===== src/rtl/dmem_arbiter_if.sv =====
// Bundle of requester-side and memory-side signals for the two-port data-memory arbiter.
// The arbiter attaches through the slave modport; the requesters and the memory model use master.
interface dmem_arbiter_if #(
  parameter int ADDR_W = 6,
  parameter int DATA_W = 32
);
  logic              r0_req;
  logic              r0_we;
  logic [ADDR_W-1:0] r0_addr;
  logic [1:0]        r0_len;
  logic [DATA_W-1:0] r0_wdata;
  logic              r0_gnt;
  logic              r0_beat;
  logic              r0_rvalid;
  logic [DATA_W-1:0] r0_rdata;

  logic              r1_req;
  logic              r1_we;
  logic [ADDR_W-1:0] r1_addr;
  logic [1:0]        r1_len;
  logic [DATA_W-1:0] r1_wdata;
  logic              r1_gnt;
  logic              r1_beat;
  logic              r1_rvalid;
  logic [DATA_W-1:0] r1_rdata;

  logic              busy;
  logic              mem_write;
  logic              mem_read;
  logic [31:0]       mem_addr;
  logic [DATA_W-1:0] mem_wdata;
  logic [DATA_W-1:0] mem_rdata;

  modport slave (
    input  r0_req, r0_we, r0_addr, r0_len, r0_wdata,
    input  r1_req, r1_we, r1_addr, r1_len, r1_wdata,
    input  mem_rdata,
    output r0_gnt, r0_beat, r0_rvalid, r0_rdata,
    output r1_gnt, r1_beat, r1_rvalid, r1_rdata,
    output busy, mem_write, mem_read, mem_addr, mem_wdata
  );

  modport master (
    output r0_req, r0_we, r0_addr, r0_len, r0_wdata,
    output r1_req, r1_we, r1_addr, r1_len, r1_wdata,
    output mem_rdata,
    input  r0_gnt, r0_beat, r0_rvalid, r0_rdata,
    input  r1_gnt, r1_beat, r1_rvalid, r1_rdata,
    input  busy, mem_write, mem_read, mem_addr, mem_wdata
  );
endinterface


===== src/rtl/dmem_arbiter.sv =====
// Round-robin arbiter and 1-4 beat burst sequencer sharing one single-ported data memory
// between the core load/store port (requester 0) and the debug/DMA port (requester 1).
module dmem_arbiter #(
  parameter int ADDR_W = 6,
  parameter int DATA_W = 32
) (
  input logic         clk,
  input logic         rst,
  dmem_arbiter_if.slave bus
);

  typedef enum logic {
    IDLE  = 1'b0,
    BURST = 1'b1
  } state_t;

  state_t            state, state_nxt;
  logic              owner, owner_nxt;
  logic              last_owner, last_owner_nxt;
  logic              we_q, we_nxt;
  logic [ADDR_W-1:0] base_q, base_nxt;
  logic [1:0]        cnt, cnt_nxt;
  logic [1:0]        len_q, len_nxt;

  logic              any_req;
  logic              winner;
  logic              busy_int;
  logic              write_int;
  logic              read_int;
  logic [ADDR_W-1:0] beat_addr;

  logic              rvalid0_q, rvalid1_q;
  logic [DATA_W-1:0] rdata0_q, rdata1_q;

  // On a tie the requester that did not win last time goes next.
  always_comb begin
    any_req = bus.r0_req | bus.r1_req;
    winner  = 1'b0;
    if (bus.r0_req && bus.r1_req) begin
      winner = ~last_owner;
    end else if (bus.r1_req) begin
      winner = 1'b1;
    end
  end

  always_comb begin
    state_nxt      = state;
    owner_nxt      = owner;
    last_owner_nxt = last_owner;
    we_nxt         = we_q;
    base_nxt       = base_q;
    cnt_nxt        = cnt;
    len_nxt        = len_q;
    case (state)
      IDLE: begin
        if (any_req) begin
          state_nxt      = BURST;
          owner_nxt      = winner;
          last_owner_nxt = winner;
          cnt_nxt        = 2'd0;
          base_nxt       = winner ? bus.r1_addr : bus.r0_addr;
          we_nxt         = winner ? bus.r1_we   : bus.r0_we;
          len_nxt        = winner ? bus.r1_len  : bus.r0_len;
        end
      end
      BURST: begin
        if (cnt == len_q) begin
          state_nxt = IDLE;
          cnt_nxt   = 2'd0;
        end else begin
          cnt_nxt = cnt + 2'd1;
        end
      end
      default: begin
        state_nxt = IDLE;
        cnt_nxt   = 2'd0;
      end
    endcase
  end

  always_ff @(posedge clk or posedge rst) begin
    if (rst) begin
      state      <= IDLE;
      owner      <= 1'b0;
      last_owner <= 1'b1;
      we_q       <= 1'b0;
      base_q     <= '0;
      cnt        <= 2'd0;
      len_q      <= 2'd0;
    end else begin
      state      <= state_nxt;
      owner      <= owner_nxt;
      last_owner <= last_owner_nxt;
      we_q       <= we_nxt;
      base_q     <= base_nxt;
      cnt        <= cnt_nxt;
      len_q      <= len_nxt;
    end
  end

  // Beat addresses wrap naturally at the ADDR_W-bit boundary.
  assign busy_int  = (state == BURST);
  assign write_int = busy_int & we_q;
  assign read_int  = busy_int & ~we_q;
  assign beat_addr = base_q + ADDR_W'(cnt);

  assign bus.busy      = busy_int;
  assign bus.r0_beat   = busy_int & ~owner;
  assign bus.r1_beat   = busy_int & owner;
  assign bus.r0_gnt    = busy_int & ~owner & (cnt == 2'd0);
  assign bus.r1_gnt    = busy_int & owner & (cnt == 2'd0);
  assign bus.mem_write = write_int;
  assign bus.mem_read  = read_int;
  assign bus.mem_addr  = busy_int ? {{(32-ADDR_W){1'b0}}, beat_addr} : 32'd0;
  assign bus.mem_wdata = write_int ? (owner ? bus.r1_wdata : bus.r0_wdata) : '0;

  // Read data lands in the owner's register; the other port keeps its last value.
  always_ff @(posedge clk or posedge rst) begin
    if (rst) begin
      rvalid0_q <= 1'b0;
      rvalid1_q <= 1'b0;
      rdata0_q  <= '0;
      rdata1_q  <= '0;
    end else begin
      rvalid0_q <= read_int & ~owner;
      rvalid1_q <= read_int & owner;
      if (read_int && !owner) begin
        rdata0_q <= bus.mem_rdata;
      end
      if (read_int && owner) begin
        rdata1_q <= bus.mem_rdata;
      end
    end
  end

  assign bus.r0_rvalid = rvalid0_q;
  assign bus.r1_rvalid = rvalid1_q;
  assign bus.r0_rdata  = rdata0_q;
  assign bus.r1_rdata  = rdata1_q;

endmodule


===== src/flat_wrapper.sv =====
// flat-port wrapper written by rule: the top's interface ports become plain ports
module dmem_arbiter_flat 
#(
  parameter int ADDR_W = 6,
  parameter int DATA_W = 32
)
  (clk, rst, bus_r0_req, bus_r0_we, bus_r0_addr, bus_r0_len, bus_r0_wdata, bus_r1_req, bus_r1_we, bus_r1_addr, bus_r1_len, bus_r1_wdata, bus_mem_rdata, bus_r0_gnt, bus_r0_beat, bus_r0_rvalid, bus_r0_rdata, bus_r1_gnt, bus_r1_beat, bus_r1_rvalid, bus_r1_rdata, bus_busy, bus_mem_write, bus_mem_read, bus_mem_addr, bus_mem_wdata);
  dmem_arbiter_if #(.ADDR_W(ADDR_W), .DATA_W(DATA_W)) bus_i ();
  input logic clk;
  input logic rst;
  input wire logic [$bits(bus_i.r0_req)-1:0] bus_r0_req;
  input wire logic [$bits(bus_i.r0_we)-1:0] bus_r0_we;
  input wire logic [$bits(bus_i.r0_addr)-1:0] bus_r0_addr;
  input wire logic [$bits(bus_i.r0_len)-1:0] bus_r0_len;
  input wire logic [$bits(bus_i.r0_wdata)-1:0] bus_r0_wdata;
  input wire logic [$bits(bus_i.r1_req)-1:0] bus_r1_req;
  input wire logic [$bits(bus_i.r1_we)-1:0] bus_r1_we;
  input wire logic [$bits(bus_i.r1_addr)-1:0] bus_r1_addr;
  input wire logic [$bits(bus_i.r1_len)-1:0] bus_r1_len;
  input wire logic [$bits(bus_i.r1_wdata)-1:0] bus_r1_wdata;
  input wire logic [$bits(bus_i.mem_rdata)-1:0] bus_mem_rdata;
  output wire logic [$bits(bus_i.r0_gnt)-1:0] bus_r0_gnt;
  output wire logic [$bits(bus_i.r0_beat)-1:0] bus_r0_beat;
  output wire logic [$bits(bus_i.r0_rvalid)-1:0] bus_r0_rvalid;
  output wire logic [$bits(bus_i.r0_rdata)-1:0] bus_r0_rdata;
  output wire logic [$bits(bus_i.r1_gnt)-1:0] bus_r1_gnt;
  output wire logic [$bits(bus_i.r1_beat)-1:0] bus_r1_beat;
  output wire logic [$bits(bus_i.r1_rvalid)-1:0] bus_r1_rvalid;
  output wire logic [$bits(bus_i.r1_rdata)-1:0] bus_r1_rdata;
  output wire logic [$bits(bus_i.busy)-1:0] bus_busy;
  output wire logic [$bits(bus_i.mem_write)-1:0] bus_mem_write;
  output wire logic [$bits(bus_i.mem_read)-1:0] bus_mem_read;
  output wire logic [$bits(bus_i.mem_addr)-1:0] bus_mem_addr;
  output wire logic [$bits(bus_i.mem_wdata)-1:0] bus_mem_wdata;
  assign bus_i.r0_req = bus_r0_req;
  assign bus_i.r0_we = bus_r0_we;
  assign bus_i.r0_addr = bus_r0_addr;
  assign bus_i.r0_len = bus_r0_len;
  assign bus_i.r0_wdata = bus_r0_wdata;
  assign bus_i.r1_req = bus_r1_req;
  assign bus_i.r1_we = bus_r1_we;
  assign bus_i.r1_addr = bus_r1_addr;
  assign bus_i.r1_len = bus_r1_len;
  assign bus_i.r1_wdata = bus_r1_wdata;
  assign bus_i.mem_rdata = bus_mem_rdata;
  assign bus_r0_gnt = bus_i.r0_gnt;
  assign bus_r0_beat = bus_i.r0_beat;
  assign bus_r0_rvalid = bus_i.r0_rvalid;
  assign bus_r0_rdata = bus_i.r0_rdata;
  assign bus_r1_gnt = bus_i.r1_gnt;
  assign bus_r1_beat = bus_i.r1_beat;
  assign bus_r1_rvalid = bus_i.r1_rvalid;
  assign bus_r1_rdata = bus_i.r1_rdata;
  assign bus_busy = bus_i.busy;
  assign bus_mem_write = bus_i.mem_write;
  assign bus_mem_read = bus_i.mem_read;
  assign bus_mem_addr = bus_i.mem_addr;
  assign bus_mem_wdata = bus_i.mem_wdata;
  dmem_arbiter #(.ADDR_W(ADDR_W), .DATA_W(DATA_W)) u_core (.clk(clk), .rst(rst), .bus(bus_i));
endmodule

===== config.mk =====
export PLATFORM = asap7
export DESIGN_NAME = dmem_arbiter_flat
export DESIGN_NICKNAME = d
export VERILOG_FILES = /design/src/rtl/dmem_arbiter_if.sv /design/src/rtl/dmem_arbiter.sv /design/src/flat_wrapper.sv
export SDC_FILE = /design/constraint.sdc
export NUM_CORES = 1
export LEC_CHECK = 0
export ABC_CLOCK_PERIOD_IN_PS = 280
export BUFFER_PORTS_ARGS = -buffer_cell BUFx2_ASAP7_75t_R
export CAP_MARGIN = 0
export CORE_AREA = 1.5 1.5 13.9 14.1
export CORNER = BC
export DETAILED_ROUTE_END_ITERATION = 6
export DIE_AREA = 0 0 15.4 15.6
export HOLD_SLACK_MARGIN = 6.0
export PLACE_DENSITY = 0.85
export SLEW_MARGIN = 20
export SYNTH_ARGS = -nofsm -noshare
export SYNTH_HDL_FRONTEND = slang
export SYNTH_SLANG_ARGS = --single-unit

===== constraint.sdc =====
# times in ps, capacitances in fF
create_clock -name clk -period 280 [get_ports clk]
set_input_delay 70 -clock clk [delete_from_list [all_inputs] [get_ports clk]]
set_output_delay 70 -clock clk [all_outputs]
set_load 2 [all_outputs]

; Yosys cells after proc, flatten, opt, wreduce, memory -nomap -nowiden
; Index checks and enable logic that the tools add are counted.
[op_classes]
bitwise = 13
addsub = 2
n_eq_ne = 2
muxes = 14
n_reduce_logical = 6
[ops]
columns = operator, count
row1 = 2-to-1 mux 32 bit, 2
row2 = 2-to-1 mux 6 bit, 2
row3 = AND 1 bit, 8
row4 = adder 6 x 2 -> 6 bit, 1
row5 = 2-to-1 mux 2 bit, 3
row6 = 2-to-1 mux 1 bit, 5
row7 = inverter 1 bit, 4
row8 = case mux 2 bit (2 select lines), 1
row9 = logical AND 1 bit, 3
row10 = adder 2 x 1 -> 2 bit (second input constant), 1
row11 = equality test 2 bit, 1
row12 = zero test 2 bit, 1
row13 = inequality test 2 x 1 -> 1 bit (second input constant), 1
row14 = case mux 1 bit (2 select lines), 1
row15 = AND reduction 2 bit, 1
row16 = zero test 1 bit, 1
row17 = bitwise OR 1 bit, 1
[totals]
ff_bits = 80
input_bits = 118
output_inout_bits = 137
word_cells = 48

; Longest topological paths before layout
; Gate-level depths: netlist of the first run.
[logic_depth]
ltp_word = 3
depth_mapped = 7
ltp_nobuf = 6

; Least setup slack after synthesis of the first run
; OpenSTA, ideal clock, no wires.
[synth_timing]
path_kind = reg2out
start = register u_core.cnt[0]
end = output port bus_mem_addr[5]
stages_incl_launch_ff = 8
path_buffers = 1
required_ps = 210.0
path_slack_ps = 27.1
arrival_ps = 182.9
cell_sequence = DFFASRHQNx1 -> BUFx2 -> OR2x2 -> FAx1 -> INVx1 -> OR4x1 -> XOR2x2 -> AND2x2
[synth_via]
elab_chain_len = 2
[synth_lines]
columns = item, line
row1 = from (decl), dmem_arbiter.sv:22  ; logic [1:0] cnt, cnt_nxt;
row2 = from (signal assigned), dmem_arbiter.sv:96  ; cnt <= cnt_nxt;
row3 = adder 6 x 2 -> 6 bit, dmem_arbiter.sv:105  ; assign beat_addr = base_q + ADDR_W'(cnt);
row4 = 2-to-1 mux 6 bit, dmem_arbiter.sv:114  ; assign bus.mem_addr = busy_int ? {{(32-ADDR_W){1'b0}}, beat_addr} : 32'd0;
row5 = to (decl), flat_wrapper.sv:33  ; output wire logic [$bits(bus_i.mem_addr)-1:0] bus_mem_addr;
; Every way passes these cells.

; Worst setup path in the final report of the first run
[layout_timing]
start = register u_core.cnt[0]
end = output port bus_mem_addr[4]
; The elaborated chain is that of the path after synthesis.

==> reports/metrics.yaml, run 1 <==
place_inst: 891
ys_seq_area_share_pct: 45.56
critPathLaunchType: "register"
holdPathStages: 2
syn_to_final_growth_pct: 34.24
violations: "negative setup slack"
routedWlPerCell_um: 1.942
synth_cell_types: 28
synth_comb_area_leader: "compound AO/OA/AOI/OAI gates"
synth_xor_area_share_pct: 0.9639
rsz0062_at_grt: "yes"
worst_pin_slew_ps: 116.8
grt_pass1_wl_mm: 2.728
drcViolationCount: 0
clk_path_buf_depth: 2
finalNonFillerCells: 911
num_rows: 46
yosys.area.top_type: "DFFASRHQNx1"
wl_mm: 1.769
final_util_pct: 58.17
cts_hold_buf: 0
grt_overflow: 0
arrival_ps: 223
worstHoldPathType: "input pin to register"
endpoint_kind: "primary output"
synth_most_common_cell: "DFFASRHQNx1"
ioPinCount: 255
gp_congestion: 0.5495
avgSynthCellArea_um2: 0.1300
worst_ep_required_time_ps: 210
leakage_nw: 46.44
fmax_mhz: 3412
synth_compound_area_share_pct: 23.53
synthCells: 512
regArea_um2: 30.33
drt-pass1-iter-count: 3
r2r_end: "u_core.bus.r0_rdata[1]"
wl_m2_um: 631
finalCritPeriodShare_pct: 104.7
nets: 933
num-fill-cells: 825
critical_path_class: "register to primary output"
clock_skew_ps: 3.177
viasPerCell: 6.067
holdCritStartpoint: "bus_mem_rdata[21]"
ant_nets: 0
start_util_pct: 43.34
clock-sinks: 80
die-area_um2: 240.2
synth_fa_ha_area_share_pct: 0.3067
ir_drop_mv: 6.714
hold_viol: 0
clock_latency_ps: 48
grt_max_degree: 37
coreArea_um2: 153.6
synth-simple-area-share_pct: 17.63
drive_gt1_share_pct: 53.85
clkTransAtPathRegs_ps: 21
netlist_top_cells_area: "DFFASRHQNx1 (46%), OA21x2 (10%), AND2x2 (9.2%)"
cts_tree: "done"
synthArstFlopShare_pct: 100.0
reg2reg_slack_ps: 56
vias: 5527
power_mw: 3.016
syn_area_um2: 66.56
run_status: "complete, but fails checks"
h-tree-depth: 3
wl_m3_um: 748
setup_violations: 4
rr_worst_depth: 6
report.final.slew_viol_count: 0
ys_ff_latch: 80
power_density_nw_per_um2: 33760
synthFlopType: "DFFASRHQNx1"
die_y_um: 15.60
num_antenna_cells: 0
min_period_ps: 293.0
m4_length_um: 219
die_width_um: 15.40
yosysWarnings: 1
numCtsBuffers: 9
clock-root-buffer: "BUFx4"
port_buffers: 228
hold_path_end: "u_core.bus.r1_rdata[21]"
crit_fanout: 3
r2r-start: "u_core.we_q"
synth_top_cell_area_share_pct: 45.56
fin_ws_ps: -13.05
multiInputGateArea_um2: 28.24
max_slew_margin_pct: 63.49
drt_iter0_drc: 173
synthTopCellsByCount: "DFFASRHQNx1 (80), INVx1 (75), AND2x2 (70)"
first_global_vias: 5161
hpwl_mm: 1.381
maxCapViolCount: 0
grt.total_usage_pct: 8.791
state kept, by name (all words and copies together), names as in the netlist:
signal	count
u_core.last_owner	1
u_core.len_q	2
u_core.bus.r0_rdata	32
u_core.bus.r1_rvalid	1
u_core.base_q	6
u_core.cnt	2
u_core.bus.r0_rvalid	1
u_core.bus.busy	1
u_core.owner	1
u_core.we_q	1
u_core.bus.r1_rdata	32
kinds of logic (layout without fill, tap and decap cells):
logic type      after synthesis  count (layout)
fa+ha+maj                     1               1
xor+xnor                      4               4
buf+inv                     135             338
simple gates                133             133
compound gates              157             157
flops                        80              80
other cells                   2             106
where the power goes:
group	total (mW)	internal [mW]	switching, mW
Clock	0.283	0.121	0.162
Sequential	0.870	0.772	0.0979
Combinational	1.86	0.970	0.894
worst max-delay path: stages, from the launching register on:
cell         delay [ps]
DFFASRHQNx1          45
OR2x2                21
FAx1                 15
INVx1                12
BUFx3                17
OR3x1                22
NAND2x1               9
AND3x1               18
BUFx3                14
worst max-delay path by stage:
stage,from,end,cells past startpoint
after floorplan,u_core.cnt[0],bus_mem_addr[5],7
after global placement,u_core.base_q[0],bus_mem_addr[5],7
after detailed placement,u_core.base_q[0],bus_mem_addr[5],7
after CTS,u_core.base_q[0],bus_mem_addr[4],8
after global routing,u_core.cnt[0],bus_mem_addr[4],8
final,u_core.cnt[0],bus_mem_addr[4],8
layout make-up:
| cell class | instances | area share, % |
|---|---|---|
| clock inverters | 5 | 0.5059 |
| tie cells | 106 | 5.189 |
| clock buffers | 11 | 1.420 |
| well taps | 92 | 3.003 |
| repair buffers | 245 | 20.50 |
| multi-input cells | 295 | 31.61 |
| inverters | 77 | 3.835 |
| flip-flops and latches | 80 | 33.94 |
cell usage in the layout (no fill, tap or decap), types with 2 or more instances in the layout:
cell / count
NAND2x1: 16
XOR2x2: 2
BUFx3: 18
OA21x2: 65
AND3x1: 6
BUFx8: 2
BUFx4: 9
AND2x2: 70
BUFx2: 224
INVx5: 3
DFFASRHQNx1: 80
INVx2: 2
XNOR2x2: 2
TIEHIx1: 80
INVx3: 3
OR2x2: 35
BUFx6f: 2
AO21x1: 68
OR4x1: 2
INVx1: 74
AOI22x1: 9
AOI21x1: 11
TIELOx1: 26
stage by stage:
stage | setup TNS, ps | hold WS (ps) | area (um^2) | setup WS [ps]
floorplan | 0 | 38.50 | 71.12 | 27.09
global placement | 0 | 40.74 | 87.17 | 23.99
detailed placement | 0 | 40.39 | 87.17 | 20.82
CTS | -37.89 | 33.11 | 89.22 | -14.89
global route | -70.48 | 30.58 | 89.35 | -22.29
finish | -33.76 | 34.33 | 89.35 | -13.05
layer usage:
| layer | part of all wire [%] | track usage (%) |
|---|---|---|
| M2 | 36 | 18.81 |
| M3 | 42 | 15.55 |
| M4 | 12 | 4.329 |
| M5 | 9.6 | 4.945 |
| M6 | 0 | 0 |
| M7 | 0 | 0 |
repair_timing:
| item | in CTS | in global routing |
|---|---|---|
| resized for setup | 4 | 2 |
| setup buffers | 3 | 1 |
| hold endpoints to repair | 0 | 0 |
| endpoints found under the setup margin | 35 | 6 |
| pin swaps | 4 | 1 |
Power figures use the tool's default switching activity.
==> inputs of run 2 (changes only) <==
--- a/config.mk
+++ b/config.mk
@@ -5,7 +5,7 @@
 export SDC_FILE = /design/constraint.sdc
 export NUM_CORES = 1
 export LEC_CHECK = 0
-export ABC_CLOCK_PERIOD_IN_PS = 280
+export ABC_CLOCK_PERIOD_IN_PS = 260
 export BUFFER_PORTS_ARGS = -buffer_cell BUFx2_ASAP7_75t_R
 export CAP_MARGIN = 0
 export CORE_AREA = 1.5 1.5 13.9 14.1
==> constraint.sdc (replaced) <==
# times in ps, capacitances in fF
create_clock -name clk -period 260 [get_ports clk]
set_input_delay 65 -clock clk [delete_from_list [all_inputs] [get_ports clk]]
set_output_delay 65 -clock clk [all_outputs]
set_load 2 [all_outputs]
==> reports/metrics.yaml, run 2 (synthesis gave the netlist of run 1 again) <==
run_status: "complete, but fails checks"
violations: "negative setup slack"
reg2reg_slack_ps: 54  # -2 ps
num_antenna_cells: 0  # unchanged
coreArea_um2: 153.6  # unchanged
max_slew_margin_pct: 68.88  # +5.4 points
final_cell_mix: "BUFx2 (212), DFFASRHQNx1 (80), TIEHIx1 (80)"
rsz0062_at_grt: "yes"
clock_latency_ps: 47  # about the same
fin_ws_ps: -28.58  # -15.53 ps
clkTransAtPathRegs_ps: 19  # -2 ps
nets: 942  # +0.96%
routedWlPerCell_um: 1.962  # +1.0%
grt_overflow: 0  # unchanged
setup_violations: 4  # unchanged
report.final.slew_viol_count: 0  # unchanged
grt.total_usage_pct: 8.871  # +0.080 points
finalCritPeriodShare_pct: 111.0
mostFrequentLayoutCell: "BUFx2"
ir_drop_mv: 9.842  # +47%
first_global_vias: 5100  # -1.2%
gp_congestion: 0.5606  # +2.0%
start_util_pct: 43.34  # unchanged
clock-sinks: 80  # unchanged
ioPinCount: 255  # unchanged
cts_hold_buf: 0  # unchanged
vias: 5598  # +1.3%
die_y_um: 15.60  # unchanged
die-area_um2: 240.2  # unchanged
drive_gt1_share_pct: 54.30  # +0.46 points
grt_pass1_wl_mm: 2.719  # -0.33%
port_buffers: 228  # unchanged
worstHoldPathType: "input pin to async pin"
worst_pin_slew_ps: 99.58  # -17.24 ps
h-tree-depth: 3  # unchanged
syn_to_final_growth_pct: 35.77
num_rows: 46  # unchanged
hpwl_mm: 1.382  # +0.11%
min_period_ps: 288.6
fmax_mhz: 3465
grt_max_degree: 37  # unchanged
place_inst: 894  # +0.34%
worst_ep_required_time_ps: 195  # -15 ps
viasPerCell: 6.105  # +0.62%
num-fill-cells: 800  # -3.0%
power_density_nw_per_um2: 36430  # +7.9%
critPathLaunchType: "register"
maxCapViolCount: 0  # unchanged
clock-root-buffer: "BUFx4"
drcViolationCount: 0  # unchanged
numCtsBuffers: 9  # unchanged
arrival_ps: 224  # about the same
clk_path_buf_depth: 2  # unchanged
wl_mm: 1.799  # +1.7%
hold_viol: 0  # unchanged
leakage_nw: 47.66  # +2.6%
power_mw: 3.292  # +9.1%
die_width_um: 15.40  # unchanged
drt_iter0_drc: 78  # -55%
ant_nets: 0  # unchanged
critical_path_class: "register to primary output"
drt-pass1-iter-count: 4  # +1
finalNonFillerCells: 917  # +0.66%
crit_fanout: 3  # unchanged
clock_skew_ps: 2.412  # -0.7654 ps
whs_ps: 27.98  # -6.351 ps
cts_tree: "done"
endpoint_kind: "primary output"
==> run 2: cell types whose count changed in the layout (fill, tap and decap cells not counted), sizes merged <==
| cell | delta |
|---|---|
| BUF | +8 |
| INV | -2 |
==> run 2: cell type report <==
class	instances	area (um^2)	share of cell area, %
Clock buffer	10	1.094	1.210
Clock inverter	3	0.2479	0.2743
Inverter	77	3.426	3.792
Multi-Input combinational cell	295	28.30	31.32
Sequential cell	80	30.33	33.56
Tap cell	92	2.683	2.969
Tie cell	106	4.636	5.131
Timing Repair Buffer	254	19.65	21.75
==> run 2: path summary, 6_finish.rpt <==
check | start | end | depth (start not counted)
max in group asynchronous | rst | u_core.bus.r1_rdata[13] | 3
hold / removal | rst | u_core.bus.r0_rdata[22] | 2
hold reg to reg | u_core.base_q[5] | u_core.base_q[5] | 1
setup reg to reg | u_core.we_q | u_core.bus.r0_rdata[18] | 5
setup / recovery | u_core.base_q[0] | bus_mem_addr[4] | 8
min in group clk | bus_mem_rdata[29] | u_core.bus.r1_rdata[29] | 2
==> run 2: per-stage QoR <==
stage                     instance area, um^2  worst slack [ps]  TNS [ps]  utilization [%]
after floorplan                         71.12             12.09         0                -
after global routing                    90.37            -37.03    -129.5            58.84
after detailed placement                87.55             14.30         0            57.01
final                                   90.37            -28.58    -96.53            58.84
after CTS                               89.49            -27.98    -92.82            58.27
after global placement                  87.55             16.87         0            57.01
==> run 2: worst max-delay path, cell delays in order (launching register included) <==
cell         delay, ps
DFFASRHQNx1         44
OR2x2               22
FAx1                17
INVx1               12
BUFx3               16
OR3x1               22
NAND2x1              9
AND3x1              18
BUFx3               14
==> run 2: where the power goes <==
group | switching (mW) | internal [mW] | total [mW]
sequential | 0.102 | 0.832 | 0.935
combinational | 0.987 | 1.11 | 2.10
clock | 0.154 | 0.107 | 0.262
==> run 2: repair_timing <==
action	in CTS	in global routing
setup buffers	5	2
pin swaps	5	0
setup endpoints to repair	35	38
resized for setup	5	29
gates cloned	1	3
==> run 2: per-layer routing <==
metal	routed length [um]	share of wire, %	up-vias	global-route usage, %
M2	652	36	2880	19.28
M4	225	13	145	4.313
M6	0	0	0	0
M7	0	0	-	0
M3	739	41	478	15.06
M1	-	-	2095	-
M5	181	10	0	5.534
==> inputs of run 3 (changes only) <==
--- a/config.mk
+++ b/config.mk
@@ -10,6 +10,8 @@
 export CAP_MARGIN = 0
 export CORE_AREA = 1.5 1.5 13.9 14.1
 export CORNER = BC
+export CTS_BUF_LIST = BUFx4_ASAP7_75t_R
+export CTS_CLUSTER_SIZE = 40
 export DETAILED_ROUTE_END_ITERATION = 6
 export DIE_AREA = 0 0 15.4 15.6
 export HOLD_SLACK_MARGIN = 6.0
==> reports/metrics.yaml, run 3 (synthesis gave the netlist of run 1 again) <==
critPathLaunchType: "register"
cp.depth: 8  # unchanged
fmax_mhz: 3467  # about the same
clkTransAtPathRegs_ps: 19  # about the same
critical-path-max-stage-delay_ps: 44  # about the same
nets: 942  # unchanged
drcViolationCount: 0  # unchanged
wl_m3_um: 736  # -0.41%
seq_power_share_pct: 28.5  # about the same
rsz0062_at_grt: "yes"
drt-pass1-iter-count: 4  # unchanged
die_y_um: 15.60  # unchanged
viasPerCell: 6.061  # -0.71%
max_slew_margin_pct: 68.94  # about the same
grt_overflow: 0  # unchanged
p_sw_mw: 1.244  # about the same
worstHoldPathType: "input pin to async pin"
final_cell_mix: "BUFx2 (212), DFFASRHQNx1 (80), TIEHIx1 (80)"
drive_gt1_share_pct: 54.30  # unchanged
crit_family: "simple AND/OR/NAND/NOR gates"
dr.max_layer_used: "M5"
ant_nets: 0  # unchanged
coreArea_um2: 153.6  # unchanged
clock_latency_ps: 47  # about the same
swShare_pct: 37.98  # +0.20 points
routedWlPerCell_um: 1.960  # -0.11%
vias: 5558  # -0.71%
endpoint: "bus_mem_addr[4]"
drt_iter0_drc: 94  # +21%
num_antenna_cells: 0  # unchanged
worstSetupStartpoint: "u_core.base_q[0]"
h-tree-depth: 3  # unchanged
internal_power_mw: 2.032  # -0.78%
hold_viol: 0  # unchanged
m4_length_um: 225  # unchanged
report.final.slew_viol_count: 0  # unchanged
critical_path_class: "register to primary output"
min_period_ps: 288.5  # -0.1212 ps
path_cells: "OR2x2, FAx1, INVx1, BUFx3, OR3x1, NAND2x1, AND3x1, BUFx3"
reg2reg_slack_ps: 55  # about the same
crit_fanout: 3  # unchanged
ir_drop_mv: 9.814  # -0.29%
clk_path_buf_depth: 2  # unchanged
r2r_end: "u_core.bus.r0_rdata[18]"
endpoint_kind: "primary output"
ioPinCount: 255  # unchanged
numCtsBuffers: 9  # unchanged
die-area_um2: 240.2  # unchanged
fin_tns_setup_ps: -96.16  # +0.3632 ps
arrival_ps: 223  # about the same
pwr-share-comb_pct: 63.9  # +0.2 points
worst_pin_slew_ps: 99.39  # -0.1921 ps
grt.total_usage_pct: 8.871  # unchanged
clock-sinks: 80  # unchanged
pwr-share-clk_pct: 7.5  # -0.4 points
clock_skew_ps: 2.372  # -0.03960 ps
grt_pass1_wl_mm: 2.720  # about the same
cts_hold_buf: 0  # unchanged
run_status: "complete, but fails checks"
violations: "negative setup slack"
crit_path_frequent_cell: "BUFx3"
wl_m2_um: 653  # +0.15%
cts_tree: "done"
gp_congestion: 0.5606  # unchanged
clock-root-buffer: "BUFx4"
num_rows: 46  # unchanged
setup_violations: 4  # unchanged
start_util_pct: 43.34  # unchanged
maxCapViolCount: 0  # unchanged
grt_max_degree: 37  # unchanged
worst_ep_required_time_ps: 195  # about the same
worst_path_max_delay_cell: "DFFASRHQNx1"
r2r-start: "u_core.we_q"
leakage_nw: 47.54  # -0.25%
pre_cts_ws_ps: 14.30  # unchanged
mostFrequentLayoutCell: "BUFx2"
syn_to_final_growth_pct: 35.60
worst-path-buf-inv: 3  # unchanged
port_buffers: 228  # unchanged
hpwl_mm: 1.382  # unchanged
power_density_nw_per_um2: 36310  # -0.34%
finalCritPeriodShare_pct: 110.9  # about the same
first_global_vias: 5101  # +0.020%
rr_worst_depth: 5  # unchanged
die_width_um: 15.40  # unchanged
wl_mm: 1.797  # -0.11%
fin_ws_ps: -28.46  # +0.1212 ps
-- run 3: cell count changes in the layout (fill, tap and decap cells not counted), sizes merged --
cell | before | now
BUF | 264 | 263
INV | 80 | 81
-- run 3: metal layers --
metal,GRT usage (%),up-vias
M1,-,2095
M2,19.27,2853
M3,15.08,465
M4,4.313,145
M5,5.534,0
M6,0,0
M7,0,-
-- run 3: final cells by class --
class | instances | area, um^2
multi-input cells | 295 | 28.30
fillers | 799 | 63.34
flip-flops and latches | 80 | 30.33
tie cells | 106 | 4.636
well taps | 92 | 2.683
clock buffers | 9 | 0.9185
repair buffers | 254 | 19.65
inverters | 77 | 3.426
clock inverters | 4 | 0.3062
-- run 3: how the worst min path moves through the flow --
stage / end / start / slack (ps) / depth (start not counted)
after floorplan: u_core.base_q[5] / u_core.base_q[5] / 38 / 1
final: u_core.bus.r0_rdata[22] / rst / 28 / 2
after CTS: u_core.bus.r1_rdata[28] / rst / 28 / 2
after global routing: u_core.bus.r1_rdata[5] / bus_mem_rdata[5] / 27 / 2
after detailed placement: u_core.base_q[5] / u_core.base_q[5] / 42 / 1
after global placement: u_core.base_q[5] / u_core.base_q[5] / 41 / 1
-- run 3: timing repair --
action | in CTS | in global routing
resized for setup | 5 | 29
endpoints found under the setup margin | 35 | 38
cloned | 1 | 3
pin swaps | 5 | 0
setup buffers | 5 | 2
-- run 3: power groups by stage --
stage	Sequential, mW	Combinational, mW	Clock (mW)
2_1_floorplan	0.939	1.51	0
3_3_place_gp	0.950	2.00	0
3_5_place_dp	0.956	2.01	0
4_1_cts	0.936	2.06	0.252
5_1_grt	0.946	2.19	0.264
6_report	0.935	2.09	0.247
-- run 3: stage by stage --
| step | std cells | utilization (%) | area [um^2] | total power [mW] | hold WS [ps] |
|---|---|---|---|---|---|
| floorplan | 616 | - | 71.12 | 2.450 | 38.50 |
| global route | 917 | 58.76 | 90.25 | 3.404 | 26.96 |
| global placement | 894 | 57.01 | 87.55 | 2.949 | 40.75 |
| CTS | 913 | 58.19 | 89.38 | 3.244 | 27.87 |
| detailed placement | 894 | 57.01 | 87.55 | 2.964 | 41.65 |
| finish | 917 | 58.76 | 90.25 | 3.277 | 28.15 |
